### src/rtl/eth_tx_arbiter_pkg.sv
// rtl/eth_tx_arbiter_pkg.sv - shared widths, FSM state type and source-pick helpers for eth_tx_arbiter
package eth_tx_arb_pkg;

    localparam int AXIS_DATA_W = 32;
    localparam int AXIS_KEEP_W = 4;
    localparam int FRAME_CNT_W = 16;
    localparam int MAX_SRC     = 4;

    typedef enum logic {
        IDLE = 1'b0,
        PASS = 1'b1
    } arb_state_e;

    typedef logic [1:0] src_idx_t;

    typedef struct packed {
        logic [AXIS_DATA_W-1:0] tdata;
        logic [AXIS_KEEP_W-1:0] tkeep;
        logic                   tlast;
    } axis_beat_t;

    // First requester strictly after ptr, wrapping; ptr itself is checked last.
    function automatic src_idx_t rr_pick(input logic [MAX_SRC-1:0] req, input src_idx_t ptr, input int n);
        int s;
        rr_pick = ptr;
        for (int i = MAX_SRC; i >= 1; i--) begin
            s = int'(ptr) + i;
            if (s >= n) begin
                s = s - n;
            end
            if (i <= n && req[s[1:0]]) begin
                rr_pick = src_idx_t'(s);
            end
        end
    endfunction

    function automatic src_idx_t prio_pick(input logic [MAX_SRC-1:0] req, input int n);
        prio_pick = '0;
        for (int i = MAX_SRC - 1; i >= 0; i--) begin
            if (i < n && req[i]) begin
                prio_pick = src_idx_t'(i);
            end
        end
    endfunction

endpackage

### src/rtl/eth_tx_arbiter_if.sv
// rtl/eth_tx_arbiter_if.sv - single-lane AXIS stream bundle used between arbiter stages and toward the MAC
interface eth_tx_arbiter_if;
    import eth_tx_arb_pkg::*;

    logic [AXIS_DATA_W-1:0] tdata;
    logic [AXIS_KEEP_W-1:0] tkeep;
    logic                   tvalid;
    logic                   tlast;
    logic                   tready;

    modport master (
        output tdata,
        output tkeep,
        output tvalid,
        output tlast,
        input  tready
    );

    modport slave (
        input  tdata,
        input  tkeep,
        input  tvalid,
        input  tlast,
        output tready
    );

endinterface

### src/rtl/eth_tx_arbiter_skid_buffer.sv
// rtl/eth_tx_arbiter_skid_buffer.sv - two-entry registered AXIS skid buffer (data, keep, last)
module axis_skid_buffer
    import eth_tx_arb_pkg::*;
(
    input  logic             i_clk,
    input  logic             i_reset_n,
    eth_tx_arbiter_if.slave  s_axis,
    eth_tx_arbiter_if.master m_axis
);

    axis_beat_t r_out;
    axis_beat_t r_skid;
    logic       r_out_valid;
    logic       r_skid_valid;

    axis_beat_t w_in;
    logic       w_in_acc;
    logic       w_load_out;

    assign w_in       = {s_axis.tdata, s_axis.tkeep, s_axis.tlast};
    // Upstream ready depends only on skid occupancy, so no combinational path from m_axis.tready.
    assign s_axis.tready = ~r_skid_valid;
    assign w_in_acc      = s_axis.tvalid & ~r_skid_valid;
    assign w_load_out    = ~r_out_valid | m_axis.tready;

    always_ff @(posedge i_clk or negedge i_reset_n) begin
        if (!i_reset_n) begin
            r_out        <= '0;
            r_skid       <= '0;
            r_out_valid  <= 1'b0;
            r_skid_valid <= 1'b0;
        end else if (w_load_out) begin
            if (r_skid_valid) begin
                r_out        <= r_skid;
                r_out_valid  <= 1'b1;
                r_skid_valid <= 1'b0;
            end else begin
                r_out_valid <= w_in_acc;
                if (w_in_acc) begin
                    r_out <= w_in;
                end
            end
        end else if (w_in_acc) begin
            r_skid       <= w_in;
            r_skid_valid <= 1'b1;
        end
    end

    assign m_axis.tdata  = r_out.tdata;
    assign m_axis.tkeep  = r_out.tkeep;
    assign m_axis.tlast  = r_out.tlast;
    assign m_axis.tvalid = r_out_valid;

endmodule

### src/rtl/eth_tx_arbiter.sv
// rtl/eth_tx_arbiter.sv - frame-granular AXIS arbiter for MAC TX; ETH_TX_ARB_STRICT_PRIO_EN selects fixed priority
module eth_tx_arbiter
    import eth_tx_arb_pkg::*;
#(
    parameter int NUM_SRC = 2,
    parameter int OUT_REG = 1
) (
    input  logic                           i_clk,
    input  logic                           i_reset_n,
    input  logic [NUM_SRC*AXIS_DATA_W-1:0] s00_axis_tdata,
    input  logic [NUM_SRC*AXIS_KEEP_W-1:0] s00_axis_tkeep,
    input  logic [NUM_SRC-1:0]             s00_axis_tvalid,
    input  logic [NUM_SRC-1:0]             s00_axis_tlast,
    output logic [NUM_SRC-1:0]             s00_axis_tready,
    output logic [AXIS_DATA_W-1:0]         m00_axis_tdata,
    output logic [AXIS_KEEP_W-1:0]         m00_axis_tkeep,
    output logic                           m00_axis_tvalid,
    output logic                           m00_axis_tlast,
    input  logic                           m00_axis_tready,
    output logic [NUM_SRC-1:0]             o_grant,
    output logic [NUM_SRC*FRAME_CNT_W-1:0] o_frame_count
);

    arb_state_e                     r_state;
    arb_state_e                     w_state_nxt;
    logic [NUM_SRC-1:0]             r_grant;
    logic [NUM_SRC-1:0]             w_grant_nxt;
    src_idx_t                       r_gidx;
    src_idx_t                       w_gidx_nxt;
    src_idx_t                       r_rr_ptr;
    src_idx_t                       w_rr_nxt;
    src_idx_t                       w_pick;
    logic [MAX_SRC-1:0]             w_req;
    logic [MAX_SRC-1:0]             w_pick_onehot;
    logic [NUM_SRC*FRAME_CNT_W-1:0] r_frame_count;
    axis_beat_t                     w_mux_beat;
    logic                           w_mux_valid;
    logic                           w_out_ready;
    logic                           w_beat_acc;
    logic                           w_frame_done;

    eth_tx_arbiter_if w_arb_if ();
    eth_tx_arbiter_if w_out_if ();

    assign w_req = MAX_SRC'(s00_axis_tvalid);

`ifdef ETH_TX_ARB_STRICT_PRIO_EN
    assign w_pick = prio_pick(w_req, NUM_SRC);
`else
    assign w_pick = rr_pick(w_req, r_rr_ptr, NUM_SRC);
`endif

    assign w_pick_onehot = MAX_SRC'(1) << w_pick;

    // Grant is one-hot, so OR-ing the selected lane is a plain mux; nothing passes while idle.
    always_comb begin
        w_mux_beat  = '0;
        w_mux_valid = 1'b0;
        for (int k = 0; k < NUM_SRC; k++) begin
            if (r_grant[k]) begin
                w_mux_beat.tdata = s00_axis_tdata[k*AXIS_DATA_W +: AXIS_DATA_W];
                w_mux_beat.tkeep = s00_axis_tkeep[k*AXIS_KEEP_W +: AXIS_KEEP_W];
                w_mux_beat.tlast = s00_axis_tlast[k];
                w_mux_valid      = s00_axis_tvalid[k];
            end
        end
    end

    assign w_beat_acc      = (r_state == PASS) & w_mux_valid & w_out_ready;
    assign s00_axis_tready = (r_state == PASS && w_out_ready) ? r_grant : '0;

    always_ff @(posedge i_clk or negedge i_reset_n) begin
        if (!i_reset_n) begin
            r_state  <= IDLE;
            r_grant  <= '0;
            r_gidx   <= '0;
            r_rr_ptr <= src_idx_t'(NUM_SRC - 1);
        end else begin
            r_state  <= w_state_nxt;
            r_grant  <= w_grant_nxt;
            r_gidx   <= w_gidx_nxt;
            r_rr_ptr <= w_rr_nxt;
        end
    end

    always_comb begin
        w_state_nxt  = r_state;
        w_grant_nxt  = r_grant;
        w_gidx_nxt   = r_gidx;
        w_rr_nxt     = r_rr_ptr;
        w_frame_done = 1'b0;
        case (r_state)
            IDLE: begin
                if (|s00_axis_tvalid) begin
                    w_state_nxt = PASS;
                    w_gidx_nxt  = w_pick;
                    w_grant_nxt = w_pick_onehot[NUM_SRC-1:0];
                end
            end
            PASS: begin
                // Grant is only released by an accepted tlast; a silent owner keeps it.
                if (w_beat_acc && w_mux_beat.tlast) begin
                    w_state_nxt  = IDLE;
                    w_grant_nxt  = '0;
                    w_rr_nxt     = r_gidx;
                    w_frame_done = 1'b1;
                end
            end
            default: begin
                w_state_nxt = IDLE;
                w_grant_nxt = '0;
            end
        endcase
    end

    always_ff @(posedge i_clk or negedge i_reset_n) begin
        if (!i_reset_n) begin
            r_frame_count <= '0;
        end else if (w_frame_done) begin
            for (int k = 0; k < NUM_SRC; k++) begin
                if (r_grant[k]) begin
                    r_frame_count[k*FRAME_CNT_W +: FRAME_CNT_W] <=
                        r_frame_count[k*FRAME_CNT_W +: FRAME_CNT_W] + FRAME_CNT_W'(1);
                end
            end
        end
    end

    assign w_arb_if.tdata  = w_mux_beat.tdata;
    assign w_arb_if.tkeep  = w_mux_beat.tkeep;
    assign w_arb_if.tlast  = w_mux_beat.tlast;
    assign w_arb_if.tvalid = w_mux_valid;
    assign w_out_ready     = w_arb_if.tready;
    assign w_out_if.tready = m00_axis_tready;

    generate
        if (OUT_REG != 0) begin : g_out_reg
            axis_skid_buffer u_skid (
                .i_clk     (i_clk),
                .i_reset_n (i_reset_n),
                .s_axis    (w_arb_if),
                .m_axis    (w_out_if)
            );
        end else begin : g_out_comb
            assign w_out_if.tdata  = w_arb_if.tdata;
            assign w_out_if.tkeep  = w_arb_if.tkeep;
            assign w_out_if.tlast  = w_arb_if.tlast;
            assign w_out_if.tvalid = w_arb_if.tvalid;
            assign w_arb_if.tready = w_out_if.tready;
        end
    endgenerate

    assign m00_axis_tdata  = w_out_if.tdata;
    assign m00_axis_tkeep  = w_out_if.tkeep;
    assign m00_axis_tvalid = w_out_if.tvalid;
    assign m00_axis_tlast  = w_out_if.tlast;
    assign o_grant         = r_grant;
    assign o_frame_count   = r_frame_count;

endmodule

### config.mk
export PLATFORM = ihp-sg13g2
export DESIGN_NAME = eth_tx_arbiter
export DESIGN_NICKNAME = d
export VERILOG_FILES = /design/src/rtl/eth_tx_arbiter_pkg.sv /design/src/rtl/eth_tx_arbiter_if.sv /design/src/rtl/eth_tx_arbiter_skid_buffer.sv /design/src/rtl/eth_tx_arbiter.sv
export SDC_FILE = /design/constraint.sdc
export NUM_CORES = 1
export LEC_CHECK = 0
export ABC_AREA = 1
export BUFFER_PORTS_ARGS = -buffer_cell sg13g2_buf_2
export CORE_UTILIZATION = 50
export CTS_BUF_LIST = sg13g2_buf_16
export DETAILED_ROUTE_END_ITERATION = 10
export PLACE_DENSITY = 0.85
export SYNTH_ARGS = -nofsm -noshare
export SYNTH_HDL_FRONTEND = slang
export SYNTH_HIERARCHICAL = 1
export SYNTH_SLANG_ARGS = --single-unit
### constraint.sdc
create_clock -name i_clk -period 1.5 [get_ports i_clk]
set_input_delay 0 -clock i_clk [delete_from_list [all_inputs] [get_ports i_clk]]
set_output_delay 0 -clock i_clk [all_outputs]
set_load 0.005 [all_outputs]
==> flow_summary.json <==
{
  "hold_violations": 0,
  "avgSynthCellArea_um2": 15.0,
  "tritoncts": "done",
  "diodes": 0,
  "grt_pass1_vias": 5599,
  "rsz0062_at_grt": "yes",
  "fin_util_pct": 67.5,
  "dp_hpwl_um": 17200,
  "layout_setup_ws_ns": 0.0921,
  "syn2layout_area_growth_pct": 33.0,
  "fin_crit_sh_pct": 93.9,
  "r2r_slack_ns": 0.09,
  "dominantRegCellSynth": "dfrbpq_1",
  "crit_end": "g_out_reg.u_skid/r_skid[14]",
  "drt_iter0_markers": 387,
  "netlist_instances": 741,
  "synth_area_leaders": "dfrbpq_1 (51%), nand2_1 (23%), nand3_1 (4.2%), buf_8 (3.6%), o21ai_1 (3.3%)",
  "status": "complete, but fails checks",
  "clk_pin_slew_ns": 0.02,
  "holdCritStartpoint": "s00_axis_tvalid[0]",
  "worstReg2RegEnd": "g_out_reg.u_skid/r_skid[14]",
  "gp_congestion": 0.538,
  "power_frac_seq_pct": 40.7,
  "dieArea_um2": 33900,
  "holdWs_ns": 0.0358,
  "hold_path.class": "in -> reg",
  "grt_overflow": 0,
  "swShare_pct": 21.0,
  "synth_warnings": 4,
  "setup_viol": 0,
  "die_w_um": 184,
  "synthesis.nets": 820,
  "clock_path_buffers": 3,
  "vias_per_cell": 5.45,
  "fin_skew_ns": 0.00886,
  "cp_common_cell": "nand2_1",
  "slew_viol_final": 0,
  "crit_required_ns": 1.66,
  "grt-busiest-layer": "Metal2",
  "h-tree-depth": 5,
  "power.share.clock_pct": 45.5,
  "startpoint": "o_grant[1]",
  "yosysMostFrequentCell": "nand2_1",
  "yosysTopAreaCell": "dfrbpq_1",
  "die_h_um": 184,
  "power.switching_mw": 2.89,
  "insertion_delay_ns": 0.28,
  "ys_seq_elements": 115,
  "nets": 1080,
  "crit_path_max_incr_delay_ns": 0.40,
  "maxSlewHeadroom_pct": 89.9,
  "combPwrFrac_pct": 13.8,
  "tns_ns": 0,
  "num_rows": 39,
  "fmax_mhz": 710,
  "yosys-top-cells-count": "nand2_1 (348), dfrbpq_1 (115), inv_1 (57), nand3_1 (51), o21ai_1 (41)",
  "p_leak_nw": 571,
  "drc": 0,
  "min_period_ns": 1.41,
  "core_um2": 21900,
  "timing.rr.start": "o_grant[1]",
  "ir_drop_uv": 12000,
  "port_buffers": 152,
  "drt-pass1-iter-count": 5,
  "nWellTaps": 0,
  "path_max_fanout": 8,
  "io_pins": 153,
  "synth_top_area_share_pct": 50.6,
  "start_util_pct": 50.8,
  "p_int_mw": 10.9,
  "cp-end-kind": "register",
  "metal2_usage_pct": 25.0,
  "arrival_ns": 1.57,
  "violations": "fanout limit",
  "drv_fanout": 1,
  "critPathKind": "reg -> reg",
  "grt_max_degree": 17,
  "worst_r2r_path_depth": 8,
  "antenna_found_initial": 0,
  "grtUsageTotal_pct": 9.40,
  "cts_root_buf": "buf_16",
  "layout-drive-gt1-share_pct": 24.2,
  "totalWireLength_um": 23600,
  "slowest_stage": "dlygate4sd3_1",
  "routedWlPerCell_um": 23.3,
  "maxCapViolCount": 0,
  "gr-usage-metal4_pct": 0,
  "metal3_usage_pct": 13.8,
  "synth-seq-area-share_pct": 50.6,
  "powerDensity_nw_per_um2": 928,
  "vias": 5512,
  "cts.sinks": 115,
  "ant_nets": 0,
  "synthesis.area_um2": 11100,
  "path_cells": "inv_4 -> nand2_1 -> buf_4 -> buf_2 -> o21ai_1 -> dlygate4sd3_1 -> nand3_1 -> nand2_1",
  "place_ws_ns": -0.00913,
  "tightestPinTransition_ns": 0.252,
  "cp-start-kind": "register",
  "synth.distinct_cells": 26,
  "cts_buffers": 49,
  "grt_pass1_wl_um": 36800
}
==> how the worst min path moves through the flow <==
stage               cells past startpoint                                to
finish                                  4                           r_state
global route                            5       g_out_reg.u_skid/r_skid[32]
CTS                                     5       g_out_reg.u_skid/r_skid[13]
detailed placement                      1                 m00_axis_tdata[7]
global placement                        1                 m00_axis_tkeep[1]
floorplan                               0  g_out_reg.u_skid/m_axis.tdata[0]
==> placed cells by master, fill, tap and decap left out, types with 3 or more instances in the layout <==
cell	n
inv_4	3
dfrbpq_1	113
buf_16	49
o21ai_1	41
inv_1	70
xnor2_1	21
nand2_2	18
xor2_1	6
nand2_1	348
and2_1	4
a21oi_1	6
nor2_2	7
nand3_1	51
dlygate4sd3_1	9
nand4_1	3
buf_2	160
buf_1	76
nor2_1	14
nor3_2	3
==> registers in the layout, summed over array words and instances, names as in the netlist <==
register / flops
r_rr_ptr: 2
g_out_reg.u_skid/m_axis.tlast: 1
g_out_reg.u_skid/r_skid_valid: 1
g_out_reg.u_skid/m_axis.tdata: 32
r_state: 1
o_grant: 2
g_out_reg.u_skid/r_skid: 37
o_frame_count: 32
g_out_reg.u_skid/m_axis.tkeep: 4
g_out_reg.u_skid/m_axis.tvalid: 1
r_gidx: 2
==> power groups by stage <==
stage	clock network, mW	registers [mW]	logic [mW]
2_1_floorplan	0	5.58	1.23
3_3_place_gp	0	5.59	1.83
3_5_place_dp	0	5.62	1.86
4_1_cts	6.29	5.60	1.91
5_1_grt	6.46	5.66	2.16
6_report	6.26	5.59	1.90
==> timing repair <==
action                                  4_1_cts  5_1_grt
endpoints found under the setup margin        3       15
cloned                                        0        0
pin swaps                                     2        8
setup buffers                                 2        4
hold buffers                                  9        0
gates resized for setup                       0        9
hold endpoints to repair                      8        0
==> area by class of cell <==
cell class | count | area, µm²
fill | 1049 | 7120
clock inverter | 13 | 70.8
inverter | 61 | 350
sequential | 115 | 5640
multi-input combinational | 528 | 4370
timing repair buffer | 246 | 2160
clock buffer | 49 | 2220
==> routing by layer <==
metal / up-vias / wire length, µm
Metal1: 2904 / -
Metal2: 2485 / 13300
Metal3: 123 / 9690
Metal4: 0 / 642
Metal5: - / 0
==> critical path, delay by kind of cell (launching register included) <==
kind,cells,cell delay [ns]
DFF,1,0.21
and+or+nand+nor,3,0.24
buffers and inverters,4,0.72
AOI/OAI and AO/OA,1,0.12
==> metrics by stage <==
stage	instance area [µm²]	std cells	total power, mW
6_report	14800	1012	13.8
3_3_place_gp	12300	935	7.42
3_5_place_dp	12300	935	7.47
4_1_cts	14800	1008	13.8
5_1_grt	14800	1012	14.3
2_1_floorplan	11100	741	6.81
==> kinds of logic (layout without fill, tap and decap cells) <==
kind of cell | Yosys count | in the layout | synth area share (%)
xor gates and xnor gates | 27 | 27 | 3.52
and+or+nand+nor | 454 | 454 | 31.7
buffers and inverters | 98 | 369 | 10.3
AOI/OAI and AO/OA | 47 | 47 | 3.83
DFF | 115 | 115 | 50.6
Note: power is estimated with default switching activity, not from simulation.
